--- src/rtl/alu_pkg.sv ---
// Shared opcodes, ALU mux selects, command layout and sequencer states for alu_sequencer.
package alu_pkg;

  localparam logic [3:0] OP_ADD = 4'd0;
  localparam logic [3:0] OP_SUB = 4'd1;
  localparam logic [3:0] OP_MUL = 4'd2;
  localparam logic [3:0] OP_DIV = 4'd3;
  localparam logic [3:0] OP_AND = 4'd4;
  localparam logic [3:0] OP_OR  = 4'd5;
  localparam logic [3:0] OP_XOR = 4'd6;
  localparam logic [3:0] OP_NOT = 4'd7;
  localparam logic [3:0] OP_SHL = 4'd8;
  localparam logic [3:0] OP_SHR = 4'd9;
  localparam logic [3:0] OP_INC = 4'd10;
  localparam logic [3:0] OP_DEC = 4'd11;
  localparam logic [3:0] OP_CMP = 4'd12;
  localparam logic [3:0] OP_NOP = 4'd13;
  localparam logic [3:0] OP_RST = 4'd14;

  localparam logic [1:0] MUXA_LOAD = 2'b10;
  localparam logic [1:0] MUXA_HOLD = 2'b01;
  localparam logic [3:0] MUXB_ZERO = 4'b1000;
  localparam logic [3:0] MUXB_B    = 4'b0100;
  localparam logic [3:0] MUXB_ACC  = 4'b0010;
  localparam logic [3:0] MUXB_HOLD = 4'b0001;

  typedef struct packed {
    logic [3:0]  op;
    logic [15:0] a;
    logic [15:0] b;
    logic        bsel;
  } cmd_t;

  typedef enum logic [1:0] {StIdle, StIssue, StWait, StResp} seq_state_e;

  // Commands the ALU must never see: unsigned underflow, divide by zero, undefined opcode.
  function automatic logic is_fault(input logic [3:0] op, input logic [15:0] a,
                                    input logic [15:0] eff_b);
    return ((op == OP_SUB) && (eff_b > a)) || ((op == OP_DIV) && (eff_b == 16'd0)) ||
           (op == 4'd15);
  endfunction

endpackage

--- src/rtl/cmd_fifo.sv ---
// Parameterised synchronous FIFO with async active-low reset; caller never pushes full or pops empty.
module cmd_fifo #(
  parameter int unsigned WIDTH = 37,
  parameter int unsigned DEPTH = 4
) (
  input  logic             clk,
  input  logic             rst_n,
  input  logic             i_push,
  input  logic [WIDTH-1:0] i_wdata,
  input  logic             i_pop,
  output logic [WIDTH-1:0] o_rdata,
  output logic             o_full,
  output logic             o_empty
);

  localparam int unsigned AW = $clog2(DEPTH);
  localparam logic [AW:0] FullCnt = (AW + 1)'(DEPTH);

  logic [WIDTH-1:0] r_mem [DEPTH];
  logic [AW-1:0]    r_wptr;
  logic [AW-1:0]    r_rptr;
  logic [AW:0]      r_count;

  always_ff @(posedge clk) begin
    if (i_push) begin
      r_mem[r_wptr] <= i_wdata;
    end
  end

  // Power-of-two depth lets the pointers wrap on their own.
  always_ff @(posedge clk or negedge rst_n) begin
    if (!rst_n) begin
      r_wptr  <= '0;
      r_rptr  <= '0;
      r_count <= '0;
    end else begin
      if (i_push) r_wptr <= r_wptr + AW'(1);
      if (i_pop)  r_rptr <= r_rptr + AW'(1);
      r_count <= r_count + {{AW{1'b0}}, i_push} - {{AW{1'b0}}, i_pop};
    end
  end

  assign o_rdata = r_mem[r_rptr];
  assign o_full  = (r_count == FullCnt);
  assign o_empty = (r_count == '0);

endmodule

--- src/rtl/alu_sequencer.sv ---
// Queues ALU commands, screens out faulting ones before issue, drives the accumulator datapath
// one command at a time and returns each result with an error flag.
module alu_sequencer
  import alu_pkg::*;
#(
  parameter int unsigned DEPTH   = 4,
  parameter int unsigned ALU_LAT = 1
) (
  input  logic        clk,
  input  logic        reset,
  input  logic        cmd_valid,
  output logic        cmd_ready,
  input  logic [3:0]  cmd_op,
  input  logic [15:0] cmd_a,
  input  logic [15:0] cmd_b,
  input  logic        cmd_bsel,
  output logic [15:0] alu_A,
  output logic [15:0] alu_B,
  output logic [1:0]  alu_muxA,
  output logic [3:0]  alu_muxB,
  output logic [3:0]  alu_op,
  input  logic [31:0] alu_acc,
  output logic        rsp_valid,
  input  logic        rsp_ready,
  output logic [31:0] rsp_data,
  output logic        rsp_err,
  output logic        busy,
  output logic        err_state
);

  localparam int unsigned LatW = (ALU_LAT > 1) ? $clog2(ALU_LAT) : 1;
  localparam logic [LatW-1:0] LatLast = LatW'(ALU_LAT - 1);

  seq_state_e      r_state;
  logic            r_skip;
  logic            r_err_state;
  logic [LatW-1:0] r_lat_cnt;
  logic [15:0]     r_alu_a;
  logic [15:0]     r_alu_b;
  logic [3:0]      r_alu_op;
  logic [1:0]      r_mux_a;
  logic [3:0]      r_mux_b;
  logic [31:0]     r_rsp_data;
  logic            r_rsp_err;

  cmd_t        w_wdata;
  cmd_t        w_head;
  logic        w_full;
  logic        w_empty;
  logic        w_push;
  logic        w_pop;
  logic        w_reject;
  logic [15:0] w_eff_b;

  assign w_wdata = '{op: cmd_op, a: cmd_a, b: cmd_b, bsel: cmd_bsel};
  assign w_push  = cmd_valid && !w_full;
  assign w_pop   = (r_state == StIdle) && !w_empty;
  assign w_eff_b = w_head.bsel ? alu_acc[15:0] : w_head.b;
  // While the error flag is up only a reset opcode gets through.
  assign w_reject = r_err_state ? (w_head.op != OP_RST)
                                : is_fault(w_head.op, w_head.a, w_eff_b);

  cmd_fifo #(
    .WIDTH($bits(cmd_t)),
    .DEPTH(DEPTH)
  ) u_cmd_fifo (
    .clk    (clk),
    .rst_n  (reset),
    .i_push (w_push),
    .i_wdata(w_wdata),
    .i_pop  (w_pop),
    .o_rdata(w_head),
    .o_full (w_full),
    .o_empty(w_empty)
  );

  always_ff @(posedge clk or negedge reset) begin
    if (!reset) begin
      r_state     <= StIdle;
      r_skip      <= 1'b0;
      r_err_state <= 1'b0;
      r_lat_cnt   <= '0;
      r_alu_a     <= '0;
      r_alu_b     <= '0;
      r_alu_op    <= OP_RST;
      r_mux_a     <= MUXA_HOLD;
      r_mux_b     <= MUXB_ZERO;
      r_rsp_data  <= '0;
      r_rsp_err   <= 1'b0;
    end else begin
      unique case (r_state)
        StIdle: begin
          r_alu_op <= OP_NOP;
          r_mux_a  <= MUXA_HOLD;
          r_mux_b  <= MUXB_HOLD;
          if (w_pop) begin
            r_state <= StIssue;
            r_skip  <= w_reject;
            if (w_reject) begin
              r_err_state <= 1'b1;
            end else begin
              r_err_state <= 1'b0;
              r_alu_a     <= w_head.a;
              r_alu_b     <= w_head.b;
              r_alu_op    <= w_head.op;
              r_mux_a     <= MUXA_LOAD;
              if (w_head.op == OP_RST) r_mux_b <= MUXB_ZERO;
              else                     r_mux_b <= w_head.bsel ? MUXB_ACC : MUXB_B;
            end
          end
        end
        StIssue: begin
          r_mux_a   <= MUXA_HOLD;
          r_mux_b   <= MUXB_HOLD;
          r_lat_cnt <= '0;
          if (r_skip) begin
            r_rsp_data <= '0;
            r_rsp_err  <= 1'b1;
            r_state    <= StResp;
          end else begin
            r_state <= StWait;
          end
        end
        StWait: begin
          if (r_lat_cnt == LatLast) begin
            r_rsp_data <= alu_acc;
            r_rsp_err  <= 1'b0;
            r_alu_op   <= OP_NOP;
            r_state    <= StResp;
          end else begin
            r_lat_cnt <= r_lat_cnt + LatW'(1);
          end
        end
        StResp: begin
          if (rsp_ready) r_state <= StIdle;
        end
      endcase
    end
  end

  assign cmd_ready = !w_full;
  assign alu_A     = r_alu_a;
  assign alu_B     = r_alu_b;
  assign alu_op    = r_alu_op;
  assign alu_muxA  = r_mux_a;
  assign alu_muxB  = r_mux_b;
  assign rsp_valid = (r_state == StResp);
  assign rsp_data  = r_rsp_data;
  assign rsp_err   = r_rsp_err;
  assign busy      = (r_state != StIdle) || !w_empty;
  assign err_state = r_err_state;

endmodule

--- config.mk ---
export PLATFORM = asap7
export DESIGN_NAME = alu_sequencer
export DESIGN_NICKNAME = d
export VERILOG_FILES = /design/src/rtl/alu_pkg.sv /design/src/rtl/cmd_fifo.sv /design/src/rtl/alu_sequencer.sv
export SDC_FILE = /design/constraint.sdc
export NUM_CORES = 1
export LEC_CHECK = 0
export BUFFER_PORTS_ARGS = -buffer_cell BUFx2_ASAP7_75t_R
export CORE_ASPECT_RATIO = 0.6
export CORE_MARGIN = 1.5
export CORE_UTILIZATION = 40
export CORNER = WC
export DETAILED_ROUTE_END_ITERATION = 10
export PLACE_DENSITY_LB_ADDON = 0.05
export RECOVER_POWER = 50
export SYNTH_ARGS = -nofsm -noshare
export SYNTH_HDL_FRONTEND = slang
export SYNTH_HIERARCHICAL = 1
export SYNTH_MINIMUM_KEEP_SIZE = 0
export SYNTH_SLANG_ARGS = --single-unit
--- constraint.sdc ---
# times in ps, capacitances in fF
create_clock -name clk -period 2400 [get_ports clk]
set_input_delay 480 -clock clk [delete_from_list [all_inputs] [get_ports clk]]
set_output_delay 480 -clock clk [all_outputs]
set_load 1 [all_outputs]
==> results of run 1 <==
## how the worst max path moves through the flow
stage	endpoint	slack [ps]	startpoint	depth (start not counted)
final	alu_A[5]	1225	u_cmd_fifo/r_rptr[0]	12
after global routing	alu_A[5]	1189	u_cmd_fifo/r_rptr[0]	12
after CTS	alu_A[5]	1234	u_cmd_fifo/r_rptr[0]	12
after detailed placement	alu_A[5]	1239	u_cmd_fifo/r_rptr[0]	12
after global placement	alu_A[2]	1249	u_cmd_fifo/r_rptr[0]	12
after floorplan	alu_B[2]	1433	alu_acc[8]	11
## cell usage after synthesis (2+ instances only)
master                     n
OR3x1_ASAP7_75t_R         42
OA22x2_ASAP7_75t_R         3
DFFASRHQNx1_ASAP7_75t_R   85
BUFx12f_ASAP7_75t_R        4
MAJx2_ASAP7_75t_R          4
NOR2x1_ASAP7_75t_R        80
NAND2x1_ASAP7_75t_R       84
OAI21x1_ASAP7_75t_R        3
AO21x2_ASAP7_75t_R        23
AO32x1_ASAP7_75t_R        68
XOR2x2_ASAP7_75t_R         4
AO221x1_ASAP7_75t_R        2
AOI22x1_ASAP7_75t_R        3
AO21x1_ASAP7_75t_R       104
AOI21x1_ASAP7_75t_R        5
XNOR2x2_ASAP7_75t_R       13
BUFx6f_ASAP7_75t_R        13
INVx1_ASAP7_75t_R        217
AOI211x1_ASAP7_75t_R       2
AND3x1_ASAP7_75t_R         7
BUFx3_ASAP7_75t_R         54
BUFx2_ASAP7_75t_R         94
AND2x2_ASAP7_75t_R        25
AND4x1_ASAP7_75t_R        38
OA21x2_ASAP7_75t_R       118
OR5x1_ASAP7_75t_R          4
OA211x2_ASAP7_75t_R       37
XNOR2x1_ASAP7_75t_R        3
BUFx4f_ASAP7_75t_R         6
OR4x1_ASAP7_75t_R         46
DFFHQNx1_ASAP7_75t_R     148
TIEHIx1_ASAP7_75t_R        2
## logic make-up after synthesis
| group | synth area share (%) |
|---|---|
| adders and majority gates | 0.419 |
| buffers and inverters | 14.4 |
| other | 0.0503 |
| xor gates and xnor gates | 1.87 |
| and+or+nand+nor | 17.7 |
| DFF | 43.4 |
| AOI/OAI and AO/OA | 22.2 |
## metal layers
layer,vias up,routed length (um),GRT usage [%]
M1,4575,-,-
M2,6860,2020,23.6
M3,671,1890,15.9
M4,155,320,2.12
M5,0,181,2.26
M6,0,0,0
M7,-,0,0
## sequential cells by signal, indices dropped and copies added, names as in the netlist, 3 cells and up
name                count
u_cmd_fifo/r_mem      148
rsp_data               32
alu_A                  16
alu_B                  16
alu_muxB                4
alu_op                  4
u_cmd_fifo/r_count      3
## stage by stage
| stage | total power [mW] | util [%] | cell area, um2 | worst slack [ps] | hold slack, ps |
|---|---|---|---|---|---|
| after floorplan | 0.469 | - | 177 | 1433 | 77.2 |
| after global placement | 0.495 | 41.8 | 179 | 1249 | 78.9 |
| after detailed placement | 0.495 | 41.8 | 179 | 1239 | 79.9 |
| after CTS | 0.562 | 43.1 | 185 | 1234 | 80.1 |
| after global routing | 0.584 | 43.1 | 184 | 1189 | 82.4 |
| final | 0.561 | 43.1 | 184 | 1225 | 79.7 |
## where the power goes
part | switching (mW) | internal (mW) | total, mW
clock | 0.0320 | 0.0353 | 0.0675
combinational | 0.156 | 0.147 | 0.304
sequential | 0.0243 | 0.165 | 0.190
## layout make-up
type | instances | area [um2] | share of cell area, %
tie | 85 | 3.72 | 2.02
multi-input combinational | 727 | 73.4 | 39.8
clock inverter | 4 | 0.292 | 0.158
timing repair buffer | 173 | 12.7 | 6.88
sequential | 233 | 75.4 | 40.9
inverter | 218 | 9.58 | 5.19
clock buffer | 20 | 5.15 | 2.79
tap | 148 | 4.32 | 2.34
## cells in the final DEF, fill, tap and decap left out, types with 42 or more instances in the layout
cell type and count:
NAND2x1_ASAP7_75t_R 84, DFFASRHQNx1_ASAP7_75t_R 85, OR3x1_ASAP7_75t_R 42, NOR2x1_ASAP7_75t_R 80, OR4x1_ASAP7_75t_R 46, AO32x1_ASAP7_75t_R 68
OA21x2_ASAP7_75t_R 118, DFFHQNx1_ASAP7_75t_R 148, TIEHIx1_ASAP7_75t_R 85, BUFx2_ASAP7_75t_R 169, AO21x1_ASAP7_75t_R 104, INVx1_ASAP7_75t_R 215
==> impl_results.md, run 1 <==
* Relative slew margins at -55.8%
* Type of the tightest min-delay check: reg2reg
* Hold Vio Cnt, Final at 0
* Detailed-route DRC error count at 0
* Final cycle utilization of the critical path at 49.0%
* Leakage power summed over all cells at 1840 nW
* Reg2Reg Launch Point: u_cmd_fifo/r_rptr[0]
* Vias per cell at 7.63
* Initial cell density of the core at 40.6%
* Wire length after detailed routing at 4410 um
* Start point of the worst hold path: u_cmd_fifo/r_mem[2][21]
* Number of core rows at 59
* Nets at 1526
* Number of filler instances in the final layout at 2272
* Seq cells post-synth at 233
* Actual slew at the worst max-slew pin at 498 ps
* Unrepaired setup endpoints after global routing: false
* Overflow after GRT at 0
* Max cap viols at 0
* Core area at 428 um2
* Arr. time, crit path at 1257 ps
* Placed Cells incl. Taps at 1584
* Number of gates given a new drive strength after cts at 0
* Estimated wirelength of the detail-placed design at 2960 um
* Final Skew at 11.4 ps
* Reg-to-Reg End: alu_A[5]
* Maximum number of pins on one net before global-route repair at 73
* I/O Pins at 152
* Count of unique library cells instantiated by Yosys at 43
* Worst ir drop on vdd at 0.942 mV
* Crit-path cells: BUFx2, OA211x2, AO21x1, INVx1, AO21x1, XNOR2x2, OR5x1, OR3x1, AO221x2, NAND3x1, BUFx2, AO32x1
* Total Negative Setup Slacks at 0 ps
* Share of layout cells above drive strength 1 at 29.7%
* Num CTS Buffers at 14
* Required time worst endpoint at 2482 ps
* Ranking of synthesized cells by area: DFFHQNx1_ASAP7_75t_R 25%, DFFASRHQNx1_ASAP7_75t_R 19%, OA21x2_ASAP7_75t_R 6.9%, INVx1_ASAP7_75t_R 5.5%, AO21x1_ASAP7_75t_R 5.2%
* Buffers on Ports at 151
* Cell with the largest stage delay on the worst path: DFFASRHQNx1_ASAP7_75t_R
* Synth warnings at 33
* Pwr per Cell Area at 3040 nW/um2
* Die footprint at 573 um2
* Detail Route Antenna Nets at 0
* Finish-stage setup viols at 0
* Worst reg-to-reg path cell count at 12
* Violated checks: slew limit
* Kind of capture point of the worst setup path: flop
* CTS tree: built
* Final antenna diode count at 0
* R2R Setup Slk at 1225 ps
* Combined buffer and inverter count along the critical path at 3
* Area of the mapped netlist at 174 um2
* Worst hold path endpoint: u_cmd_fifo/r_mem[2][21]
* Type of the worst setup path: reg2reg
* Die height at 19.1 um
* DRC marker count from the first detailed-route iteration at 258
* Min Clock Period, post-route at 1175 ps
* Sequential-to-total area share from yosys stat at 43.4%
* Synth-to-layout area growth at 6.14%
* Wire length of the first global-routing pass at 6440 um
* Number of setup buffers added after CTS at 0
* Post-Layout Cell Count at 1608
* H-tree depth reported by CTS at 1
* Maximum clock insertion buffer count at 3
* Area leader, netlist: DFFHQNx1_ASAP7_75t_R
* Post-synthesis async set-or-reset flop share at 36.5%
* Mapped Avg Cell Area at 0.129 um2
* Vias after detailed routing at 12261
* Clock root buffer: BUFx8_ASAP7_75t_R
* Count of pins over their slew limit at 102
* Instance count of the mapped netlist at 1352
* Worst setup SP type: flop
* Average wire per cell in the routed design at 2.74 um
* Most frequently used flop master after synthesis: DFFHQNx1_ASAP7_75t_R
* Clock transition at path regs at 23 ps
* GPL Wtd Cong at 0.565
* Top Family by Delay on Critical Path: compound AO/OA/AOI/OAI gates
* Skew-Pair Late Insertion Delay at 119 ps
* Clk sinks at 233
* Yosys top cell area share at 24.8%
* Highest attainable clock frequency at 851 MHz
* Outcome: complete, but fails checks
* Peak per-stage delay on the critical path at 165 ps
* Die outline width at 29.9 um
* Overall routing resource usage at 8.94%
* Number of global-route vias before repair at 10786
* Quantity of hold-fixing buffers added after cts at 0
* Drt first pass iters at 4
* Number of cells on the worst hold path at 1
* Maximum fanout along the worst path at 31
Power figures use the tool's default switching activity.
==> inputs of run 2 (changes only) <==
Clock period 2400 ps to 1150 ps, I/O delays scaled along.
==> impl_results.md, run 2 (synthesis results as in run 1) <==
* Outcome: complete, but fails checks
* Violated checks: slew limit
* Number of setup buffers added after CTS at 0 (unchanged)
* DRC marker count from the first detailed-route iteration at 265 (+2.7%)
* Int Power at 0.716 mW (+110%)
* Clock transition at path regs at 25 ps (+2 ps)
* Largest register FFs at 148 (unchanged)
* Die outline width at 29.9 um (unchanged)
* Detail Route Antenna Nets at 0 (unchanged)
* Total Negative Setup Slacks at 0 ps (unchanged)
* Final Skew at 12.2 ps (+0.815 ps)
* Estimated wirelength of the detail-placed design at 2930 um (-1.3%)
* Finish-stage setup viols at 0 (unchanged)
* Die footprint at 573 um2 (unchanged)
* Num CTS Buffers at 14 (unchanged)
* Wire length after detailed routing at 4420 um (+0.20%)
* WL M2 at 1980 um (-1.7%)
* GPL Wtd Cong at 0.573 (+1.3%)
* Buffers on Ports at 151 (unchanged)
* Skew-Pair Late Insertion Delay at 119 ps (about the same)
* Overall routing resource usage at 8.96% (+0.018 points)
* R2R Setup Slk at 158 ps (-1067 ps)
* Detailed-route DRC error count at 0 (unchanged)
* Type of the tightest min-delay check: reg2reg
* Actual slew at the worst max-slew pin at 336 ps (-162 ps)
* Highest attainable clock frequency at 1010 MHz (+18%)
* Share of layout cells above drive strength 1 at 29.7% (+0.048 points)
* Sequential cell fraction of total power at 33.9% (about the same)
* Worst ir drop on vdd at 2.48 mV (+160%)
* Clock root buffer: BUFx8_ASAP7_75t_R
* Required time worst endpoint at 1235 ps (-1247 ps)
* Synth-to-layout area growth at 6.12% (about the same)
* Min Clock Period, post-route at 992 ps (-183 ps)
* Number of global-route vias before repair at 10648 (-1.3%)
* Pwr per Cell Area at 6310 nW/um2 (+110%)
* Count of pins over their slew limit at 44 (-57%)
* Drt first pass iters at 4 (unchanged)
* Minimum setup slack after placement at 174 ps (-1065 ps)
* Worst-case setup margin in the final layout at 158 ps (-1067 ps)
* Vias per cell at 7.70 (+0.96%)
* Worst setup SP type: flop
* M4 routed WL at 361 um (+13%)
* Total design power at 1.16 mW (+110%)
* Reg with most FFs: u_cmd_fifo/r_mem
* Sum of M3 wire segment lengths after detailed routing at 1930 um (+2.1%)
* Maximum number of pins on one net before global-route repair at 84 (+15%)
* Die height at 19.1 um (unchanged)
* Clk sinks at 233 (unchanged)
* CTS tree: built
* Number of core rows at 59 (unchanged)
* Kind of capture point of the worst setup path: flop
* Relative slew margins at -5.15% (+51 points)
* H-tree depth reported by CTS at 1 (unchanged)
* Max cap viols at 0 (unchanged)
* Maximum fanout along the worst path at 21 (-32%)
* Part of the power in combinational logic at 54.4% (+0.3 points)
* Maximum clock insertion buffer count at 3 (unchanged)
* Number of gates given a new drive strength after cts at 0 (unchanged)
* Unrepaired setup endpoints after global routing: false
* Core area at 428 um2 (unchanged)
* Final cycle utilization of the critical path at 86.3% (+37 points)
* Switching part of the total at 38.3% (+0.39 points)
* Leakage power summed over all cells at 1840 nW (about the same)
* Initial cell density of the core at 40.6% (unchanged)
* Overflow after GRT at 0 (unchanged)
* Most common cell after layout, fill and taps aside: INVx1_ASAP7_75t_R
* Number of filler instances in the final layout at 2345 (+3.2%)
* Final antenna diode count at 0 (unchanged)
* Arr. time, crit path at 1077 ps (-180 ps)
* Tightest hold margin at 79.3 ps (-0.366 ps)
* Switching power summed over all nets at 0.445 mW (+110%)
* Type of the worst setup path: reg2reg
* Nets at 1527 (+0.066%)
* Clock network fraction of design power at 11.7% (-0.3 points)
* Average wire per cell in the routed design at 2.75 um (+0.14%)
* Quantity of hold-fixing buffers added after cts at 0 (unchanged)
* Wire length of the first global-routing pass at 6470 um (+0.45%)
* Most used cells in the layout excluding fill and tap cells: 215 x INVx1_ASAP7_75t_R, 168 x BUFx2_ASAP7_75t_R, 148 x DFFHQNx1_ASAP7_75t_R
* Hold Vio Cnt, Final at 0 (unchanged)
* Vias after detailed routing at 12387 (+1.0%)
* I/O Pins at 152 (unchanged)
[run 2: cell count changes in the layout (fill, tap and decap cells not counted), sizes merged]
cell  delta
INV      +1
[run 2: metrics by stage]
stage	utilization (%)	instance area, um2	cells
floorplan	-	177	1435
global placement	41.9	179	1585
detailed placement	41.9	179	1585
CTS	43.1	184	1609
global route	43.1	184	1609
finish	43.1	184	1609
[run 2: path summary, 6_finish.rpt]
check | from | endpoint | cells after the start
setup / recovery | u_cmd_fifo/r_rptr[0] | alu_A[2] | 11
hold / removal | u_cmd_fifo/r_mem[2][21] | u_cmd_fifo/r_mem[2][21] | 1
setup reg to reg | u_cmd_fifo/r_rptr[0] | alu_A[2] | 11
hold reg to reg | u_cmd_fifo/r_mem[2][21] | u_cmd_fifo/r_mem[2][21] | 1
max in group asynchronous | reset | rsp_data[16] | 2
min in group asynchronous | reset | r_state[1] | 1
[run 2: layout make-up]
class / instances / area [um2] / share of cell area [%]
tie cells: 85 / 3.72 / 2.02
clock buffers: 19 / 4.71 / 2.55
inverters: 218 / 9.58 / 5.19
well taps: 148 / 4.32 / 2.34
repair buffers: 174 / 13.0 / 7.03
multi-input cells: 727 / 73.4 / 39.8
clock inverters: 5 / 0.408 / 0.221
flip-flops and latches: 233 / 75.4 / 40.9
[run 2: per-layer routing]
layer,global-route usage (%),part of all wire [%],vias to the layer above
M3,16.3,44,715
M6,0,0,0
M7,0,0,-
M2,23.5,45,6932
M1,-,-,4579
M4,2.37,8.2,161
M5,1.76,3.3,0
[run 2: power by group through the flow]
stage	Combinational [mW]	Sequential, mW	Clock (mW)
floorplan	0.585	0.392	0
global placement	0.632	0.400	0
detailed placement	0.632	0.400	0
CTS	0.635	0.395	0.138
global route	0.667	0.399	0.143
finish	0.633	0.394	0.136
[run 2: critical path, cell delays in order, from the launching register on]
cell and delay, ps:
DFFASRHQNx1_ASAP7_75t_R 162, OA211x2_ASAP7_75t_R 100, AO21x1_ASAP7_75t_R 39, INVx1_ASAP7_75t_R 114
AO21x1_ASAP7_75t_R 71, XNOR2x2_ASAP7_75t_R 60, OR4x1_ASAP7_75t_R 72, OR3x1_ASAP7_75t_R 50
AO221x2_ASAP7_75t_R 67, NAND3x1_ASAP7_75t_R 81, BUFx3_ASAP7_75t_R 80, AO32x1_ASAP7_75t_R 52
==> inputs of run 3 (changes only) <==
Settings changed: ABC_AREA set to 1.
==> impl_results.md, run 3 <==
* Die height at 20.9 um (+9.0%)
* Die outline width at 32.8 um (+9.6%)
* Num CTS Buffers at 15 (+1)
* Count of unique library cells instantiated by Yosys at 34 (-21%)
* Quantity of hold-fixing buffers added after cts at 0 (unchanged)
* Relative slew margins at -9.12% (-4.0 points)
* Core area at 522 um2 (+22%)
* Post-synthesis xor/xnor area fraction at 0.678% (-1.2 points)
* Share of layout cells above drive strength 1 at 13.6% (-16 points)
* Total design power at 1.38 mW (+18%)
* DRC marker count from the first detailed-route iteration at 251 (-5.3%)
* Buffers on Ports at 151 (unchanged)
* Clock root buffer: BUFx8_ASAP7_75t_R
* Estimated wirelength of the detail-placed design at 3380 um (+16%)
* Required time worst endpoint at 1233 ps (-2 ps)
* Arr. time, crit path at 1083 ps (+6 ps)
* Share of synthesized cell area in and, or, nand and nor gates at 26.8% (+9.1 points)
* Min Clock Period, post-route at 1000 ps (+7.62 ps)
* Initial cell density of the core at 40.8% (+0.21 points)
* Wire length of the first global-routing pass at 7360 um (+14%)
* H-tree depth reported by CTS at 1 (unchanged)
* Final Skew at 11.1 ps (-1.10 ps)
* Outcome: complete, but fails checks
* Instance count of the mapped netlist at 1730 (+28%)
* Most frequent cells after synthesis: 369 x OAI21x1_ASAP7_75t_R, 327 x INVx1_ASAP7_75t_R, 249 x NOR2x1_ASAP7_75t_R
* Clk sinks at 233 (unchanged)
* Finish-stage setup viols at 0 (unchanged)
* Final antenna diode count at 0 (unchanged)
* Synth warnings at 33 (unchanged)
* Post-synthesis async set-or-reset flop share at 36.5% (unchanged)
* Wire length after detailed routing at 4860 um (+9.9%)
* Area leader, netlist: DFFHQNx1_ASAP7_75t_R
* Yosys top cell area share at 20.3% (-4.6 points)
* Reg with most FFs: u_cmd_fifo/r_mem
* Skew-Pair Late Insertion Delay at 120 ps (about the same)
* Global-route layer with the greatest usage: M2
* Kind of capture point of the worst setup path: flop
* Worst setup SP type: flop
* I/O Pins at 152 (unchanged)
* Most common cell after layout, fill and taps aside: OAI21x1_ASAP7_75t_R
* Largest register FFs at 148 (unchanged)
* Worst ir drop on vdd at 2.86 mV (+15%)
* Arithmetic-cell share of the synthesized area counting full adders, half adders and majority gates at 0.0959% (-0.32 points)
* Type of the tightest min-delay check: reg2reg
* Detail Route Antenna Nets at 0 (unchanged)
* Vias after detailed routing at 14101 (+14%)
* M2 track demand over resource in global routing at 22.3% (-1.1 points)
* Library cell with the highest instance count after synthesis: OAI21x1_ASAP7_75t_R
* Largest family of logic cells by synthesized area: simple AND/OR/NAND/NOR gates
* Number of core rows at 65 (+10%)
* Leakage power summed over all cells at 2100 nW (+14%)
* Seq cells post-synth at 233 (unchanged)
* Post-synthesis compound-gate area fraction at 23.9% (+1.7 points)
* Most used cells in the layout excluding fill and tap cells: 369 x OAI21x1_ASAP7_75t_R, 326 x INVx1_ASAP7_75t_R, 250 x NOR2x1_ASAP7_75t_R
* Actual slew at the worst max-slew pin at 349 ps (+12.7 ps)
* Global Route M3 Usage at 15.5% (-0.80 points)
* Most frequently used flop master after synthesis: DFFHQNx1_ASAP7_75t_R
* Sequential-to-total area share from yosys stat at 35.4% (-8.0 points)
* Unrepaired setup endpoints after global routing: false
* Count of pins over their slew limit at 46 (+4.5%)
* Detailed-route DRC error count at 0 (unchanged)
* Vias per cell at 6.93 (-10%)
* Maximum fanout along the worst path at 56 (+170%)
* GPL Wtd Cong at 0.558 (-2.6%)
* Type of the worst setup path: reg2reg
* Maximum clock insertion buffer count at 3 (unchanged)
* Final cycle utilization of the critical path at 87.0% (+0.66 points)
* Max cap viols at 0 (unchanged)
* Maximum number of pins on one net before global-route repair at 57 (-32%)
* Pwr per Cell Area at 6050 nW/um2 (-4.1%)
* CTS tree: built
* GR M4 Demand/Resource at 1.85% (-0.52 points)
* Violated checks: slew limit
* Overflow after GRT at 0 (unchanged)
* Clock transition at path regs at 25 ps (about the same)
* Area of the mapped netlist at 213 um2 (+23%)
* Die footprint at 684 um2 (+19%)
* Synth-to-layout area growth at 6.77%
* Mapped Avg Cell Area at 0.123 um2 (-4.3%)
* Number of global-route vias before repair at 12747 (+20%)
* Drt first pass iters at 3 (-1)
* Hold Vio Cnt, Final at 0 (unchanged)
* Overall routing resource usage at 8.51% (-0.45 points)
* Total Negative Setup Slacks at 0 ps (unchanged)
* Ranking of synthesized cells by area: DFFHQNx1_ASAP7_75t_R 20%, OAI21x1_ASAP7_75t_R 20%, DFFASRHQNx1_ASAP7_75t_R 15%, NOR2x1_ASAP7_75t_R 10%, NAND2x1_ASAP7_75t_R 8.0%
* Number of setup buffers added after CTS at 0 (unchanged)
* Nets at 1938 (+27%)
* Highest attainable clock frequency at 1000 MHz (-0.76%)
* Average wire per cell in the routed design at 2.39 um (-13%)
* Number of gates given a new drive strength after cts at 0 (unchanged)
-- run 3: layer usage --
metal  wire length [um]  vias up  share of wire (%)
M7                    0        -                  0
M6                    0        0                  0
M5                  180        0                3.7
M4                  306      157                6.3
M3                 2140      570                 44
M2                 2230     7878                 46
M1                    -     5496                  -
-- run 3: cell families (layout without fill, tap and decap cells) --
kind of cell,Yosys count,after routing
xor gates and xnor gates,9,9
adders and majority gates,1,1
other,2,85
DFF,233,233
AOI/OAI and AO/OA,437,437
and+or+nand+nor,571,571
buffers and inverters,477,536
-- run 3: critical path: stages (launching register included) --
cell	delay (ps)
DFFASRHQNx1_ASAP7_75t_R	133
INVx4_ASAP7_75t_R	68
BUFx5_ASAP7_75t_R	137
NOR2x1_ASAP7_75t_R	50
NOR2x1_ASAP7_75t_R	26
NOR2x1_ASAP7_75t_R	31
NOR2x1_ASAP7_75t_R	30
INVx1_ASAP7_75t_R	34
NAND2x1_ASAP7_75t_R	43
NOR2x1_ASAP7_75t_R	29
NOR2x1_ASAP7_75t_R	40
NOR2x1_ASAP7_75t_R	28
AOI21x1_ASAP7_75t_R	31
INVx1_ASAP7_75t_R	21
NOR2x1_ASAP7_75t_R	21
NAND2x1_ASAP7_75t_R	17
AOI21x1_ASAP7_75t_R	18
BUFx3_ASAP7_75t_R	99
OAI21x1_ASAP7_75t_R	47
NAND2x2_ASAP7_75t_R	27
-- run 3: layout make-up --
type	count	area [um2]
Fill cell	2754	295
Sequential cell	233	75.4
Inverter	333	14.8
Tap cell	163	4.75
Multi-Input combinational cell	1018	110
Timing Repair Buffer	178	13.4
Tie cell	85	3.72
Clock buffer	20	5.12
Clock inverter	5	0.467
-- run 3: final timing paths --
path	depth (start not counted)	start	slack, ps	end
min	1	alu_muxA[1]	84	alu_muxA[1]
min in group asynchronous	1	reset	174	alu_muxB[0]
max	19	u_cmd_fifo/r_rptr[1]	150	alu_B[9]
max in group asynchronous	2	reset	668	alu_B[14]
min reg2reg	1	alu_muxA[1]	84	alu_muxA[1]
max reg2reg	19	u_cmd_fifo/r_rptr[1]	150	alu_B[9]
-- run 3: power breakdown --
part / internal [mW] / switching, mW
combinational: 0.281 / 0.562
sequential: 0.336 / 0.0510
clock: 0.0743 / 0.0694
-- run 3: metrics by stage --
step                setup WS, ps  utilization, %  cell area [um2]  hold WS [ps]  cells
finish                       150            43.5              227          83.7   2035
global route                99.0            43.5              227          85.5   2035
CTS                          145            43.6              227          84.2   2035
detailed placement           150            42.5              222          84.2   2010
global placement             164            42.5              222          86.1   2010
floorplan                    383               -              217          79.1   1813
